--- src/rtl/shift_rotate_pipelined_pkg.sv ---
// Shared definitions for the pipelined shifter/rotator.
// Mode encodings and the pipeline-depth helper.
package shift_rotate_pipelined_pkg;

    localparam logic [1:0] MODE_LSL = 2'd0;
    localparam logic [1:0] MODE_LSR = 2'd1;
    localparam logic [1:0] MODE_ASR = 2'd2;
    localparam logic [1:0] MODE_ROL = 2'd3;

    // Number of digit stages: ceil(clog2(width) / radix_log2), at least 1.
    function automatic int calc_stages(
        input int width,
        input int radix_log2
    );
        int shw;
        int n;
        shw = $clog2(width);
        n = (shw + radix_log2 - 1) / radix_log2;
        return (n < 1) ? 1 : n;
    endfunction

endpackage

--- src/rtl/shift_rotate_stage.sv ---
// One combinational digit of the shifter: moves data by digit*STEP.
// Ports: data/digit/mode/sign in, moved out.
module shift_rotate_stage
    import shift_rotate_pipelined_pkg::*;
#(
    parameter int WIDTH      = 13,
    parameter int RADIX_LOG2 = 2,
    parameter int STEP       = 1
) (
    input  logic [WIDTH-1:0]      data,
    input  logic [RADIX_LOG2-1:0] digit,
    input  logic [1:0]            mode,
    input  logic                  sign,
    output logic [WIDTH-1:0]      moved
);

    localparam int WAYS = 1 << RADIX_LOG2;
    localparam logic [WIDTH-1:0] ONES = '1;

    logic [WIDTH-1:0]   lsl [WAYS];
    logic [WIDTH-1:0]   lsr [WAYS];
    logic [WIDTH-1:0]   asr [WAYS];
    logic [WIDTH-1:0]   rol [WAYS];
    logic [2*WIDTH-1:0] dd;
    logic [WIDTH-1:0]   fill;

    assign dd   = {data, data};
    assign fill = {WIDTH{sign}};

    // Every way has a constant move amount, so each candidate is
    // pure wiring; only the final select is a real mux.
    for (genvar k = 0; k < WAYS; k++) begin : g_way
        localparam int AMT = k * STEP;
        localparam int ROT = AMT % WIDTH;

        if (AMT >= WIDTH) begin : g_over
            assign lsl[k] = '0;
            assign lsr[k] = '0;
            assign asr[k] = fill;
        end else begin : g_in
            assign lsl[k] = data << AMT;
            assign lsr[k] = data >> AMT;
            // sign is the original operand MSB, not data[WIDTH-1]
            assign asr[k] = (data >> AMT) | (fill & ~(ONES >> AMT));
        end

        // Rotation wraps modulo WIDTH, so oversize amounts need no care.
        assign rol[k] = dd[2*WIDTH-1-ROT -: WIDTH];
    end

    always_comb begin
        moved = data;
        unique case (mode)
            MODE_LSL: moved = lsl[digit];
            MODE_LSR: moved = lsr[digit];
            MODE_ASR: moved = asr[digit];
            MODE_ROL: moved = rol[digit];
        endcase
    end

endmodule

--- src/rtl/shift_rotate_pipelined.sv ---
// Pipelined barrel shifter/rotator (LSL/LSR/ASR/ROL), one digit/stage.
// Ports: clk, resetN, flush, in/shift/mode/tagIn/validIn/readyIn
// upstream; out/tagOut/validOut/readyOut downstream.
module shift_rotate_pipelined
    import shift_rotate_pipelined_pkg::*;
#(
    parameter int WIDTH      = 13,
    parameter int RADIX_LOG2 = 2,
    parameter int TAG_WIDTH  = 4,
    parameter int SHW        = $clog2(WIDTH),
    parameter int STAGES     = calc_stages(WIDTH, RADIX_LOG2)
) (
    input  logic                 clk,
    input  logic                 resetN,
    input  logic                 flush,
    input  logic [WIDTH-1:0]     in,
    input  logic [SHW-1:0]       shift,
    input  logic [1:0]           mode,
    input  logic [TAG_WIDTH-1:0] tagIn,
    input  logic                 validIn,
    output logic                 readyIn,
    output logic [WIDTH-1:0]     out,
    output logic [TAG_WIDTH-1:0] tagOut,
    output logic                 validOut,
    input  logic                 readyOut
);

    // Shift amount padded on top to a whole number of digits.
    localparam int SHP = STAGES * RADIX_LOG2;

    logic [STAGES-1:0]    v_q;
    logic [WIDTH-1:0]     d_q  [STAGES];
    logic [TAG_WIDTH-1:0] t_q  [STAGES];
    logic [1:0]           m_q  [STAGES];
    logic                 s_q  [STAGES];
    logic [SHP-1:0]       sh_q [STAGES];

    logic [STAGES-1:0]    src_v;
    logic [WIDTH-1:0]     src_d  [STAGES];
    logic [TAG_WIDTH-1:0] src_t  [STAGES];
    logic [1:0]           src_m  [STAGES];
    logic                 src_s  [STAGES];
    logic [SHP-1:0]       src_sh [STAGES];

    logic [WIDTH-1:0]     nxt_d  [STAGES];
    logic [SHP-1:0]       nxt_sh [STAGES];

    logic [STAGES-1:0]    adv;
    logic                 go;

    for (genvar s = 0; s < STAGES; s++) begin : g_stage
        if (s == 0) begin : g_src_in
            assign src_v[s]  = validIn;
            assign src_d[s]  = in;
            assign src_t[s]  = tagIn;
            assign src_m[s]  = mode;
            assign src_s[s]  = in[WIDTH-1];
            assign src_sh[s] = SHP'(shift);
        end else begin : g_src_reg
            assign src_v[s]  = v_q[s-1];
            assign src_d[s]  = d_q[s-1];
            assign src_t[s]  = t_q[s-1];
            assign src_m[s]  = m_q[s-1];
            assign src_s[s]  = s_q[s-1];
            assign src_sh[s] = sh_q[s-1];
        end

        // Most significant digit first; consumed digits shift out
        // so the next stage always reads the top digit.
        shift_rotate_stage #(
            .WIDTH      (WIDTH),
            .RADIX_LOG2 (RADIX_LOG2),
            .STEP       (1 << (RADIX_LOG2 * (STAGES - 1 - s)))
        ) u_stage (
            .data  (src_d[s]),
            .digit (src_sh[s][SHP-1 -: RADIX_LOG2]),
            .mode  (src_m[s]),
            .sign  (src_s[s]),
            .moved (nxt_d[s])
        );

        assign nxt_sh[s] = src_sh[s] << RADIX_LOG2;
    end

    // A stage advances when it is empty or its item moves on;
    // walking from the output back lets bubbles collapse.
    always_comb begin
        adv = '0;
        go  = readyOut;
        for (int s = STAGES - 1; s >= 0; s--) begin
            go     = !v_q[s] || go;
            adv[s] = go;
        end
    end

    assign readyIn  = adv[0] && !flush;
    assign out      = d_q[STAGES-1];
    assign tagOut   = t_q[STAGES-1];
    assign validOut = v_q[STAGES-1];

    always_ff @(posedge clk or negedge resetN) begin
        if (!resetN) begin
            v_q <= '0;
            for (int s = 0; s < STAGES; s++) begin
                d_q[s]  <= '0;
                t_q[s]  <= '0;
                m_q[s]  <= '0;
                s_q[s]  <= 1'b0;
                sh_q[s] <= '0;
            end
        end else if (flush) begin
            v_q <= '0;
        end else begin
            for (int s = 0; s < STAGES; s++) begin
                if (adv[s]) begin
                    v_q[s]  <= src_v[s];
                    d_q[s]  <= nxt_d[s];
                    t_q[s]  <= src_t[s];
                    m_q[s]  <= src_m[s];
                    s_q[s]  <= src_s[s];
                    sh_q[s] <= nxt_sh[s];
                end
            end
        end
    end

endmodule

--- config.mk ---
export PLATFORM = ihp-sg13g2
export DESIGN_NAME = shift_rotate_pipelined
export DESIGN_NICKNAME = d
export VERILOG_FILES = /design/src/rtl/shift_rotate_pipelined_pkg.sv /design/src/rtl/shift_rotate_stage.sv /design/src/rtl/shift_rotate_pipelined.sv
export SDC_FILE = /design/constraint.sdc
export NUM_CORES = 1
export LEC_CHECK = 0
export ABC_AREA = 1
export BUFFER_PORTS_ARGS = -buffer_cell sg13g2_buf_2
export CORE_ASPECT_RATIO = 0.9
export CORE_UTILIZATION = 63
export DETAILED_ROUTE_END_ITERATION = 10
export GPL_ROUTABILITY_DRIVEN = 0
export PLACE_DENSITY = 0.93
export RECOVER_POWER = 100
export REMOVE_ABC_BUFFERS = 1
export SETUP_SLACK_MARGIN = 0.5
export SLEW_MARGIN = 0
export SYNTH_ARGS = -nofsm -noshare
export SYNTH_HDL_FRONTEND = slang
export SYNTH_SLANG_ARGS = --single-unit
--- constraint.sdc ---
create_clock -name clk -period 1.5 [get_ports clk]
set_input_delay 0.225 -clock clk [delete_from_list [all_inputs] [get_ports clk]]
set_output_delay 0.225 -clock clk [all_outputs]
set_load 0.01 [all_outputs]
==> metrics.yaml, run 1 <==
status:
  outcome: "complete, no violations"
floorplan:
  num_tap_cells: 0
  core_area_sq_mm: 0.00798
  placementRows: 22
  fp.dieArea_sq_mm: 0.0160
  fp.dieW_um: 132
  boundary_pin_count: 47
  floorplan.initialDensity_pct: 66.2
  die_h_um: 122
worst_hold_path:
  timing.hold.worst_path_depth: 2
  min_to: "v_q[0]$_DFFE_PN0P_"
  min_path_type: "in -> reg"
  hold_start: "flush"
timing:
  slew-limit-headroom_pct: 90.9
  timing.final.crit_share_pct: 76.5
  finalHoldViolations: 0
  drv_fanout: 0
  worstMarginPinSlew_ns: 0.229
  grt_setup_unrepaired: "true"
  final.hold.worst_slack_ns: 0.153
  max_clock_freq_mhz: 871
  setup_viol: 0
  clock_skew_ns: 0.00805
  report.final.slew_viol_count: 0
  timing.final.crit_period_ns: 1.15
  timing.setup.tns_ns: 0
synthesis:
  postSynthCellCount: 450
  muxShareOfSynthArea_pct: 1.41
  yosys.area_share.simple_pct: 46.5
  yosysWarnings: 1
  synth_xor_area_share_pct: 1.10
  synth_top_area_cell: "dfrbpq_1"
  post_synth_main_area_contributors: "dfrbpq_1 (38%), nand2_1 (27%), nand3_1 (10%), nor2_1 (4.3%), buf_1 (2.9%)"
  synth_top_area_share_pct: 38.0
  synthTopCellsByCount: "nand2_1 (198), nand3_1 (60), dfrbpq_1 (41), nor2_1 (31), buf_1 (21)"
  post-synth-top-count-cell: "nand2_1"
  register_bit_count_reported_by_yosys: 41
  post_synth_instance_area_sq_mm: 0.00528
  syn_avg_cell_area_sq_um: 11.7
  synth_compound_gate_area_share_pct: 5.60
  postSynth.topFlopCell: "dfrbpq_1"
  dominant_combinational_cell_family_by_area_after_synthesis: "simple AND/OR/NAND/NOR gates"
  post_synth_num_cell_types: 23
  synth_seq_area_share_pct: 38.0
global_routing:
  antenna_found_initial: 0
  overflow: 0
  grt_pass1_wl_mm: 16.8
  first_global_vias: 3013
  globalRouteTotalUtil_pct: 9.14
  grt_start_max_net_pins: 9
cts:
  clock_tree.buffer_depth: 2
  clkTransAtPathRegs_ns: 0.05
  cts_htree_levels: 3
  cts_tree: "done"
  worst_skew_pair.late_latency_ns: 0.23
  cts.sinks: 41
  cts_made_buffers: 9
  clockRootBuffer: "buf_4"
route:
  routed_via_density: 6.02
  drt_first_iter_violations: 379
  detailroute.wirelength.metal4_um: 871
  wl_per_cell_um: 20.3
  routed_wirelength_mm: 10.8
  route.vias.total: 3197
  ant_nets: 0
  detail_route.wirelength.metal2_mm: 5.51
  drt_pass1_iterations: 5
  metal3_wl_mm: 4.37
  drc_errors: 0
place:
  quantity_of_i_o_buffers_inserted_on_ports: 46
  dp_hpwl_mm: 8.06
setup_path:
  critical_path.n_buffers_inverters: 3
  critical-path-max-stage-delay_ns: 0.19
  r2r-end: "d_q[24]$_DFFE_PN0P_"
  worst-endpoint-required_ns: 1.61
  critical_path.max_fanout: 7
  worst_r2r_path_depth: 8
  minimum_setup_slack_among_reg_to_reg_paths_ns: 0.35
  worst-setup-path-type: "reg -> reg"
  startpoint_type_of_the_worst_setup_path: "register"
  timing.critical_path.arrival_ns: 1.26
  family_with_the_most_delay_on_the_worst_path: "buffers and inverters"
  critical-path-slowest-cell: "dfrbpq_1"
  cp-end-kind: "register"
  timing.critical_path.cells: "inv_1 -> nor2_1 -> a21oi_1 -> buf_1 -> buf_1 -> nand2_2 -> nor3_1 -> nor2_1"
  r2r_start: "v_q[1]$_DFFE_PN0P_"
  worstSetupPathDepth: 8
power:
  power_per_cell_area_mw_per_mm2: 486
  power_leakage_nw: 152
  ir_drop_v: 0.00476
cells_and_area:
  area.growth.synth_to_final_pct: 13.6
  num-fill-cells: 409
  diodes: 0
  post-route-util_pct: 75.2
  num-nets-final: 554
  fraction_of_layout_instances_using_a_drive_strength_above_1_pct: 11.9
run:
  max_cap_viol_count: 0
placed cells by master (no fill, tap or decap), drive strengths merged:
master  Yosys  layout
nand2     200     200
and2        1       1
a21oi      17      17
buf        32     106
o21ai      15      15
nand3      60      60
nor3        8       8
inv        21      28
xnor2       2       2
nor2b       3       3
or2         1       1
xor2        2       2
nor2       31      31
nand2b     11      11
nand4       1       1
dfrbpq     41      41
mux2        4       4
through the flow:
stage	setup slack, ns	instance area (sq um)	instances	total power [W]
after floorplan	0.228	5010	418	0.00214
after global placement	0.396	5710	502	0.00238
after detailed placement	0.344	5710	502	0.00240
after CTS	0.503	5930	522	0.00290
after global routing	0.257	6000	531	0.00306
final	0.352	6000	531	0.00292
layout make-up:
type                       count  area (sq um)  share of cell area, %
timing repair buffer          97           773                   12.9
multi-input combinational    356          2920                   48.7
inverter                      21           122                   2.03
clock inverter                 7          38.1                  0.635
clock buffer                   9           131                   2.18
sequential                    41          2010                   33.6
worst max-delay path by stage:
stage	to	slack [ns]	startpoint
after floorplan	out[0]$_DFFE_PN0P_	0.23	readyOut
after global placement	d_q[23]$_DFFE_PN0P_	0.40	readyOut
after detailed placement	out[8]$_DFFE_PN0P_	0.34	m_q[3]$_DFFE_PN0P_
after CTS	out[8]$_DFFE_PN0P_	0.50	sh_q[6]$_DFFE_PN0P_
after global routing	d_q[24]$_DFFE_PN0P_	0.26	v_q[1]$_DFFE_PN0P_
final	d_q[24]$_DFFE_PN0P_	0.35	v_q[1]$_DFFE_PN0P_
what timing repair did:
action / 4_1_cts / 5_1_grt
resized for setup: 7 / 25
endpoints found under the setup margin: 32 / 33
hold buffers: 0 / 0
setup buffers: 4 / 9
pin swaps: 3 / 8
worst reg2reg max path, stage by stage, from the launching register on:
cell and delay, ns:
dfrbpq_1 0.19, inv_1 0.04, nor2_1 0.06, a21oi_1 0.12, buf_1 0.16, buf_1 0.19, nand2_2 0.10, nor3_1 0.12
nor2_1 0.05
power by group:
group / switching (W) / internal (W) / total, W
combinational: 0.000418 / 0.000265 / 0.000682
sequential: 0.0000651 / 0.00168 / 0.00174
clock: 0.000258 / 0.000234 / 0.000492
sequential cells by signal (all words and copies together) (netlist names):
name and count:
tagOut 4, src_t 4, s_q 1, d_q 13, sh_q 2, out 13, m_q 2, v_q 2
logic make-up (layout without fill, tap and decap cells):
group,after synthesis,after routing
AOI/OAI and AO/OA,32,32
DFF,41,41
xor gates and xnor gates,4,4
buffers and inverters,53,134
and+or+nand+nor,316,316
muxes,4,4
routing by layer:
metal | vias to the layer above | part of all wire [%] | GRT usage [%]
Metal1 | 1612 | - | -
Metal2 | 1417 | 51 | 25.1
Metal3 | 164 | 41 | 13.0
Metal4 | 4 | 8.1 | 0.341
Metal5 | - | 0.13 | 0
No activity file was read; power rests on OpenSTA's default activity.
==> run 2: changes to the inputs <==
--- a/config.mk
+++ b/config.mk
@@ -5,13 +5,13 @@
 export SDC_FILE = /design/constraint.sdc
 export NUM_CORES = 1
 export LEC_CHECK = 0
-export ABC_AREA = 1
+export ABC_AREA = 0
 export BUFFER_PORTS_ARGS = -buffer_cell sg13g2_buf_2
 export CORE_ASPECT_RATIO = 0.9
-export CORE_UTILIZATION = 63
+export CORE_UTILIZATION = 60
 export DETAILED_ROUTE_END_ITERATION = 10
 export GPL_ROUTABILITY_DRIVEN = 0
-export PLACE_DENSITY = 0.93
+export PLACE_DENSITY = 0.88
 export RECOVER_POWER = 100
 export REMOVE_ABC_BUFFERS = 1
 export SETUP_SLACK_MARGIN = 0.5
==> constraint.sdc (replaced) <==
create_clock -name clk -period 1.14 [get_ports clk]
set_input_delay 0.171 -clock clk [delete_from_list [all_inputs] [get_ports clk]]
set_output_delay 0.171 -clock clk [all_outputs]
set_load 0.01 [all_outputs]
==> metrics.yaml, run 2 <==
status:
  outcome: "finished, violations left"
  failed_checks: "setup timing"
cells_and_area:
  diodes: 0  # unchanged
  final_area_sq_mm: 0.00758  # +26%
  num-fill-cells: 345  # -16%
  num-nets-final: 574  # +3.6%
  fraction_of_layout_instances_using_a_drive_strength_above_1_pct: 25.4  # +14 points
  layout.cells.non_filler: 551  # +3.8%
  area.growth.synth_to_final_pct: 27.7
  leading_cell_type_in_the_layout_fill_and_taps_excluded: "buf_1"
  final_cell_mix: "buf_1 (79), o21ai_1 (58), buf_2 (55), dfrbpq_1 (36), nand2_1 (28)"
cts:
  clkTransAtPathRegs_ns: 0.05  # about the same
  clockRootBuffer: "buf_4"
  ctsHoldBuffers: 0  # unchanged
  worst_skew_pair.late_latency_ns: 0.24  # about the same
  clock_tree.buffer_depth: 2  # unchanged
  cts_tree: "done"
  cts_made_buffers: 9  # unchanged
  cts.sinks: 41  # unchanged
  cts_htree_levels: 3  # unchanged
synthesis:
  post_synth_num_cell_types: 32  # +39%
  register_bit_count_reported_by_yosys: 41  # unchanged
  yosys.area_share.simple_pct: 22.5  # -24 points
  post-synth-top-count-cell: "o21ai_1"
  synth_seq_area_share_pct: 33.8  # -4.2 points
  synth_xor_area_share_pct: 0.734  # -0.37 points
  synth_top_area_cell: "dfrbpq_1"
  synth_compound_gate_area_share_pct: 20.9  # +15 points
  post_synth_instance_area_sq_mm: 0.00594  # +12%
  synth_top_area_share_pct: 33.8  # -4.2 points
  postSynth.topFlopCell: "dfrbpq_1"
  postSynthCellCount: 421  # -6.4%
  syn_avg_cell_area_sq_um: 14.1  # +20%
  yosysWarnings: 1  # unchanged
  post_synth_main_area_contributors: "dfrbpq_1 (34%), o21ai_1 (8.9%), mux2_1 (8.3%), nand2_1 (4.2%), a21oi_1 (4.0%)"
  muxShareOfSynthArea_pct: 10.2  # +8.8 points
  dominant_combinational_cell_family_by_area_after_synthesis: "simple AND/OR/NAND/NOR gates"
  synthTopCellsByCount: "o21ai_1 (58), dfrbpq_1 (41), nand2_1 (34), nor2_1 (29), mux2_1 (27)"
global_routing:
  grt_start_max_net_pins: 9  # unchanged
  grt_pass1_wl_mm: 22.2  # +32%
  overflow: 0  # unchanged
  first_global_vias: 3490  # +16%
  globalRouteTotalUtil_pct: 10.7  # +1.6 points
  antenna_found_initial: 0  # unchanged
power:
  ir_drop_v: 0.0150  # +220%
  power_leakage_nw: 193  # +27%
  power_per_cell_area_mw_per_mm2: 585  # +20%
  design_power_total_w: 0.00443  # +52%
route:
  drt_pass1_iterations: 4  # -1
  routed_wirelength_mm: 15.9  # +48%
  routed_via_density: 7.13  # +18%
  drt_first_iter_violations: 496  # +31%
  wl_per_cell_um: 28.9  # +42%
  route.vias.total: 3927  # +23%
  ant_nets: 0  # unchanged
  drc_errors: 0  # unchanged
timing:
  worstMarginPinSlew_ns: 0.391  # +0.162 ns
  clock_skew_ns: 0.0120  # +0.00391 ns
  timing.final.crit_period_ns: 1.16  # +0.00845 ns
  grt_setup_unrepaired: "true"
  drv_fanout: 0  # unchanged
  finalHoldViolations: 0  # unchanged
  report.final.slew_viol_count: 0  # unchanged
  timing.final.crit_share_pct: 101  # +25 points
  max_clock_freq_mhz: 865  # -0.73%
  setup_viol: 1  # +1
  slew-limit-headroom_pct: 84.4  # -6.4 points
  setup_ws_ns: -0.0166  # -0.368 ns
setup_path:
  startpoint_type_of_the_worst_setup_path: "register"
  cp-end-kind: "register"
  worst-setup-path-type: "reg -> reg"
  critical_path.max_fanout: 8  # +1
  timing.critical_path.arrival_ns: 1.27  # about the same
  worst-endpoint-required_ns: 1.25  # -0.36 ns
floorplan:
  num_tap_cells: 0  # unchanged
  fp.dieW_um: 140  # +6.3%
  die_h_um: 129  # +6.2%
  placementRows: 24  # +9.1%
  fp.dieArea_sq_mm: 0.0181  # +13%
  boundary_pin_count: 47  # unchanged
  core_area_sq_mm: 0.00945  # +18%
  floorplan.initialDensity_pct: 62.8  # -3.3 points
place:
  dp_slack_ns: 0.00978  # -0.334 ns
  placed_cells: 479  # -4.6%
  dp_hpwl_mm: 9.99  # +24%
  quantity_of_i_o_buffers_inserted_on_ports: 46  # unchanged
  placedInstanceArea_sq_mm: 0.00635  # +11%
worst_hold_path:
  min_path_type: "in -> reg"
run:
  max_cap_viol_count: 0  # unchanged
-- run 2: changes by cell type after synthesis, moves of 5 or more --
cell and change:
buf_2 +9, a21o_1 +5, a21oi_1 +10, nand2_1 -164, buf_4 +6, nand3_1 -40
nor2b_1 +13, a221oi_1 +15, o21ai_1 +43, nand4_1 +5, and2_1 +13, a22oi_1 +18
buf_8 +5, mux2_1 +24
-- run 2: kinds of logic (layout without fill, tap and decap cells) --
kind of cell,count (synthesis),count (layout)
buf+inv,71,201
flops,41,41
mux,30,30
simple gates,154,154
compound gates,122,122
xor+xnor,3,3
-- run 2: stage by stage --
step           TNS, ns  util [%]  hold WS [ns]
2_1_floorplan    -5.77         -         0.227
3_3_place_gp         0      67.2         0.271
3_5_place_dp         0      67.2         0.275
4_1_cts              0      74.6        0.0888
5_1_grt         -0.231      80.2        0.0723
6_report       -0.0166      80.2        0.0864
-- run 2: repair_timing --
action,in CTS,in global routing
setup buffers,38,18
resized for setup,46,56
pin swaps,15,20
endpoints found under the setup margin,58,60
hold endpoints to repair,0,0
-- run 2: layout make-up --
type                    instances  area [sq um]  share of cell area (%)
multi-input cells             309          3350                    44.2
clock inverters                 7          38.1                   0.503
repair buffers                165          1920                    25.4
flip-flops and latches         41          2020                    26.6
clock buffers                   9           131                    1.72
inverters                      20           122                    1.60
-- run 2: report_power, final --
group	internal (W)	switching (W)	total, W
registers	0.00221	0.000141	0.00235
clock network	0.000309	0.000367	0.000676
logic	0.000692	0.000710	0.00140
-- run 2: worst paths after layout --
path,startpoint,endpoint,slack (ns),cells after the start
worst max-delay path,m_q[3]$_DFFE_PN0P_,out[10]$_DFFE_PN0P_,-0.02,8
worst min-delay path,flush,v_q[1]$_DFFE_PN0P_,0.09,2
worst max register to register,m_q[3]$_DFFE_PN0P_,out[10]$_DFFE_PN0P_,-0.02,8
worst min register to register,src_t[1]$_DFFE_PN0P_,src_t[1]$_DFFE_PN0P_,0.33,1
max in group asynchronous,resetN,src_t[1]$_DFFE_PN0P_,0.30,3
min in group asynchronous,resetN,d_q[23]$_DFFE_PN0P_,0.30,1
-- run 2: worst max-delay path, stage by stage, from the launching register on --
cell,delay [ns]
dfrbpq_2,0.21
xnor2_1,0.15
buf_2,0.14
buf_2,0.10
buf_8,0.09
buf_2,0.09
a21oi_2,0.06
a22oi_1,0.10
o21ai_1,0.09
-- run 2: routing by layer --
layer | vias up | wire length, um | GRT usage [%]
Metal3 | 377 | 6260 | 15.3
Metal5 | - | 49 | 0
Metal4 | 13 | 2660 | 1.53
Metal2 | 1764 | 6950 | 28.2
Metal1 | 1773 | - | -
==> run 3: changes to the inputs <==
--- a/config.mk
+++ b/config.mk
@@ -5,13 +5,13 @@
 export SDC_FILE = /design/constraint.sdc
 export NUM_CORES = 1
 export LEC_CHECK = 0
-export ABC_AREA = 0
+export ABC_AREA = 1
 export BUFFER_PORTS_ARGS = -buffer_cell sg13g2_buf_2
 export CORE_ASPECT_RATIO = 0.9
-export CORE_UTILIZATION = 60
+export CORE_UTILIZATION = 58
 export DETAILED_ROUTE_END_ITERATION = 10
 export GPL_ROUTABILITY_DRIVEN = 0
-export PLACE_DENSITY = 0.88
+export PLACE_DENSITY = 0.87
 export RECOVER_POWER = 100
 export REMOVE_ABC_BUFFERS = 1
 export SETUP_SLACK_MARGIN = 0.5
==> metrics.yaml, run 3 (synthesized netlist as in run 1, its figures left out) <==
cells_and_area:
  fraction_of_layout_instances_using_a_drive_strength_above_1_pct: 20.9  # -4.5 points
  num-nets-final: 587  # +2.3%
  leading_cell_type_in_the_layout_fill_and_taps_excluded: "nand2_1"
  final_area_sq_mm: 0.00674  # -11%
  final_cell_mix: "nand2_1 (172), buf_1 (69), nand3_1 (60), dfrbpq_1 (38), buf_2 (38)"
  diodes: 0  # unchanged
  layout.cells.non_filler: 564  # +2.4%
  num-fill-cells: 391  # +13%
  area.growth.synth_to_final_pct: 27.6  # about the same
route:
  metal3_wl_mm: 5.28  # -16%
  drt_first_iter_violations: 394  # -21%
  ant_nets: 0  # unchanged
  wl_per_cell_um: 24.3  # -16%
  detailroute.wirelength.metal4_mm: 1.45  # -45%
  routed_wirelength_mm: 13.7  # -14%
  detail_route.wirelength.metal2_mm: 6.84  # -1.6%
  routed_via_density: 6.32  # -11%
  drc_errors: 0  # unchanged
  route.vias.total: 3565  # -9.2%
  drt_pass1_iterations: 5  # +1
timing:
  timing.setup.tns_ns: 0  # +0.0166 ns
  report.final.slew_viol_count: 0  # unchanged
  grt_setup_unrepaired: "true"
  setup_viol: 0  # -1
  worstMarginPinSlew_ns: 0.237  # -0.154 ns
  drv_fanout: 0  # unchanged
  max_clock_freq_mhz: 971  # +12%
  slew-limit-headroom_pct: 90.5  # +6.1 points
  finalHoldViolations: 0  # unchanged
  timing.final.crit_share_pct: 90.4  # -11 points
  clock_skew_ns: 0.00910  # -0.00286 ns
  timing.final.crit_period_ns: 1.03  # -0.126 ns
place:
  dp_hpwl_mm: 8.31  # -17%
  placed_cells: 504  # +5.2%
  quantity_of_i_o_buffers_inserted_on_ports: 46  # unchanged
  placedInstanceArea_sq_mm: 0.00580  # -8.6%
setup_path:
  critical_path.n_buffers_inverters: 4  # unchanged
  timing.critical_path.arrival_ns: 1.14  # -0.13 ns
  timing.critical_path.cells: "inv_1 -> nor2_2 -> buf_1 -> nor2_2 -> buf_1 -> buf_8 -> nor2_1 -> a21oi_1"
  family_with_the_most_delay_on_the_worst_path: "buffers and inverters"
  startpoint_type_of_the_worst_setup_path: "register"
  cp-end-kind: "register"
  critical_path.max_fanout: 7  # -1
  worst-setup-path-type: "reg -> reg"
  critical-path-slowest-cell: "dfrbpq_1"
  critical-path-max-stage-delay_ns: 0.19  # -0.02 ns
  worst-endpoint-required_ns: 1.25  # about the same
cts:
  ctsHoldBuffers: 0  # unchanged
  worst_skew_pair.late_latency_ns: 0.23  # about the same
  clkTransAtPathRegs_ns: 0.05  # about the same
  cts.sinks: 41  # unchanged
  cts_htree_levels: 3  # unchanged
  clock_tree.buffer_depth: 2  # unchanged
  cts_tree: "done"
  cts_made_buffers: 9  # unchanged
  clockRootBuffer: "buf_4"
floorplan:
  floorplan.initialDensity_pct: 60.6  # -2.3 points
  die_h_um: 126  # -3.0%
  boundary_pin_count: 47  # unchanged
  placementRows: 23  # -4.2%
  fp.dieArea_sq_mm: 0.0170  # -5.9%
  num_tap_cells: 0  # unchanged
  core_area_sq_mm: 0.00872  # -7.7%
  fp.dieW_um: 136  # -3.0%
global_routing:
  globalRouteTotalUtil_pct: 9.99  # -0.72 points
  antenna_found_initial: 0  # unchanged
  overflow: 0  # unchanged
  grt_pass1_wl_mm: 19.6  # -12%
  grt_start_max_net_pins: 9  # unchanged
  first_global_vias: 3243  # -7.1%
run:
  max_cap_viol_count: 0  # unchanged
power:
  ir_drop_v: 0.00748  # -50%
  power_per_cell_area_mw_per_mm2: 622  # +6.4%
  power_leakage_nw: 175  # -9.1%
status:
  outcome: "complete, no violations"
worst_hold_path:
  min_path_type: "in -> reg"
-- run 3: layer usage --
metal	up-vias	global-route usage (%)	part of all wire (%)
Metal3	269	14.7	39
Metal2	1596	25.2	50
Metal4	18	0.969	11
Metal1	1682	-	-
Metal5	-	0.173	0.84
-- run 3: repair_timing --
action | in CTS | in global routing
pin swaps | 11 | 17
cloned | 0 | 0
setup buffers | 37 | 7
endpoints found under the setup margin | 59 | 60
hold endpoints to repair | 0 | 0
gates resized for setup | 50 | 48
-- run 3: final timing paths --
check	start	endpoint	slack, ns	depth (start not counted)
min reg2reg	d_q[17]$_DFFE_PN0P_	d_q[17]$_DFFE_PN0P_	0.31	2
min	shift[0]	sh_q[6]$_DFFE_PN0P_	0.1	3
max reg2reg	v_q[1]$_DFFE_PN0P_	tagOut[2]$_DFFE_PN0P_	0.11	8
max in group asynchronous	resetN	d_q[17]$_DFFE_PN0P_	0.34	3
max	v_q[1]$_DFFE_PN0P_	tagOut[2]$_DFFE_PN0P_	0.11	8
min in group asynchronous	resetN	out[12]$_DFFE_PN0P_	0.24	1
-- run 3: through the flow --
stage / util (%) / power [W] / hold WS (ns) / setup slack [ns]
4_1_cts: 74.3 / 0.00401 / 0.0848 / 0.182
3_5_place_dp: 66.5 / 0.00320 / 0.281 / 0.0637
2_1_floorplan: - / 0.00281 / 0.227 / -0.126
5_1_grt: 77.3 / 0.00437 / 0.0821 / 0.0325
6_report: 77.3 / 0.00419 / 0.0993 / 0.110
3_3_place_gp: 66.5 / 0.00317 / 0.280 / 0.0733
-- run 3: area by class of cell --
| class | count | area [sq um] | area share (%) |
|---|---|---|---|
| multi-input combinational | 356 | 3020 | 44.9 |
| sequential | 41 | 2010 | 29.9 |
| inverter | 21 | 138 | 2.05 |
| timing repair buffer | 130 | 1400 | 20.7 |
| clock buffer | 9 | 131 | 1.94 |
| clock inverter | 7 | 38.1 | 0.565 |
-- run 3: worst reg2reg max path: cells and delay by family, from the launching register on --
family,cells,stage delay (ns)
and+or+nand+nor,3,0.27
AOI/OAI and AO/OA,1,0.06
buffers and inverters,4,0.39
DFF,1,0.19
-- run 3: report_power, final --
part | internal (W) | switching (W)
logic | 0.000546 | 0.000669
registers | 0.00221 | 0.0000990
clock network | 0.000309 | 0.000359
total | 0.00306 | 0.00113
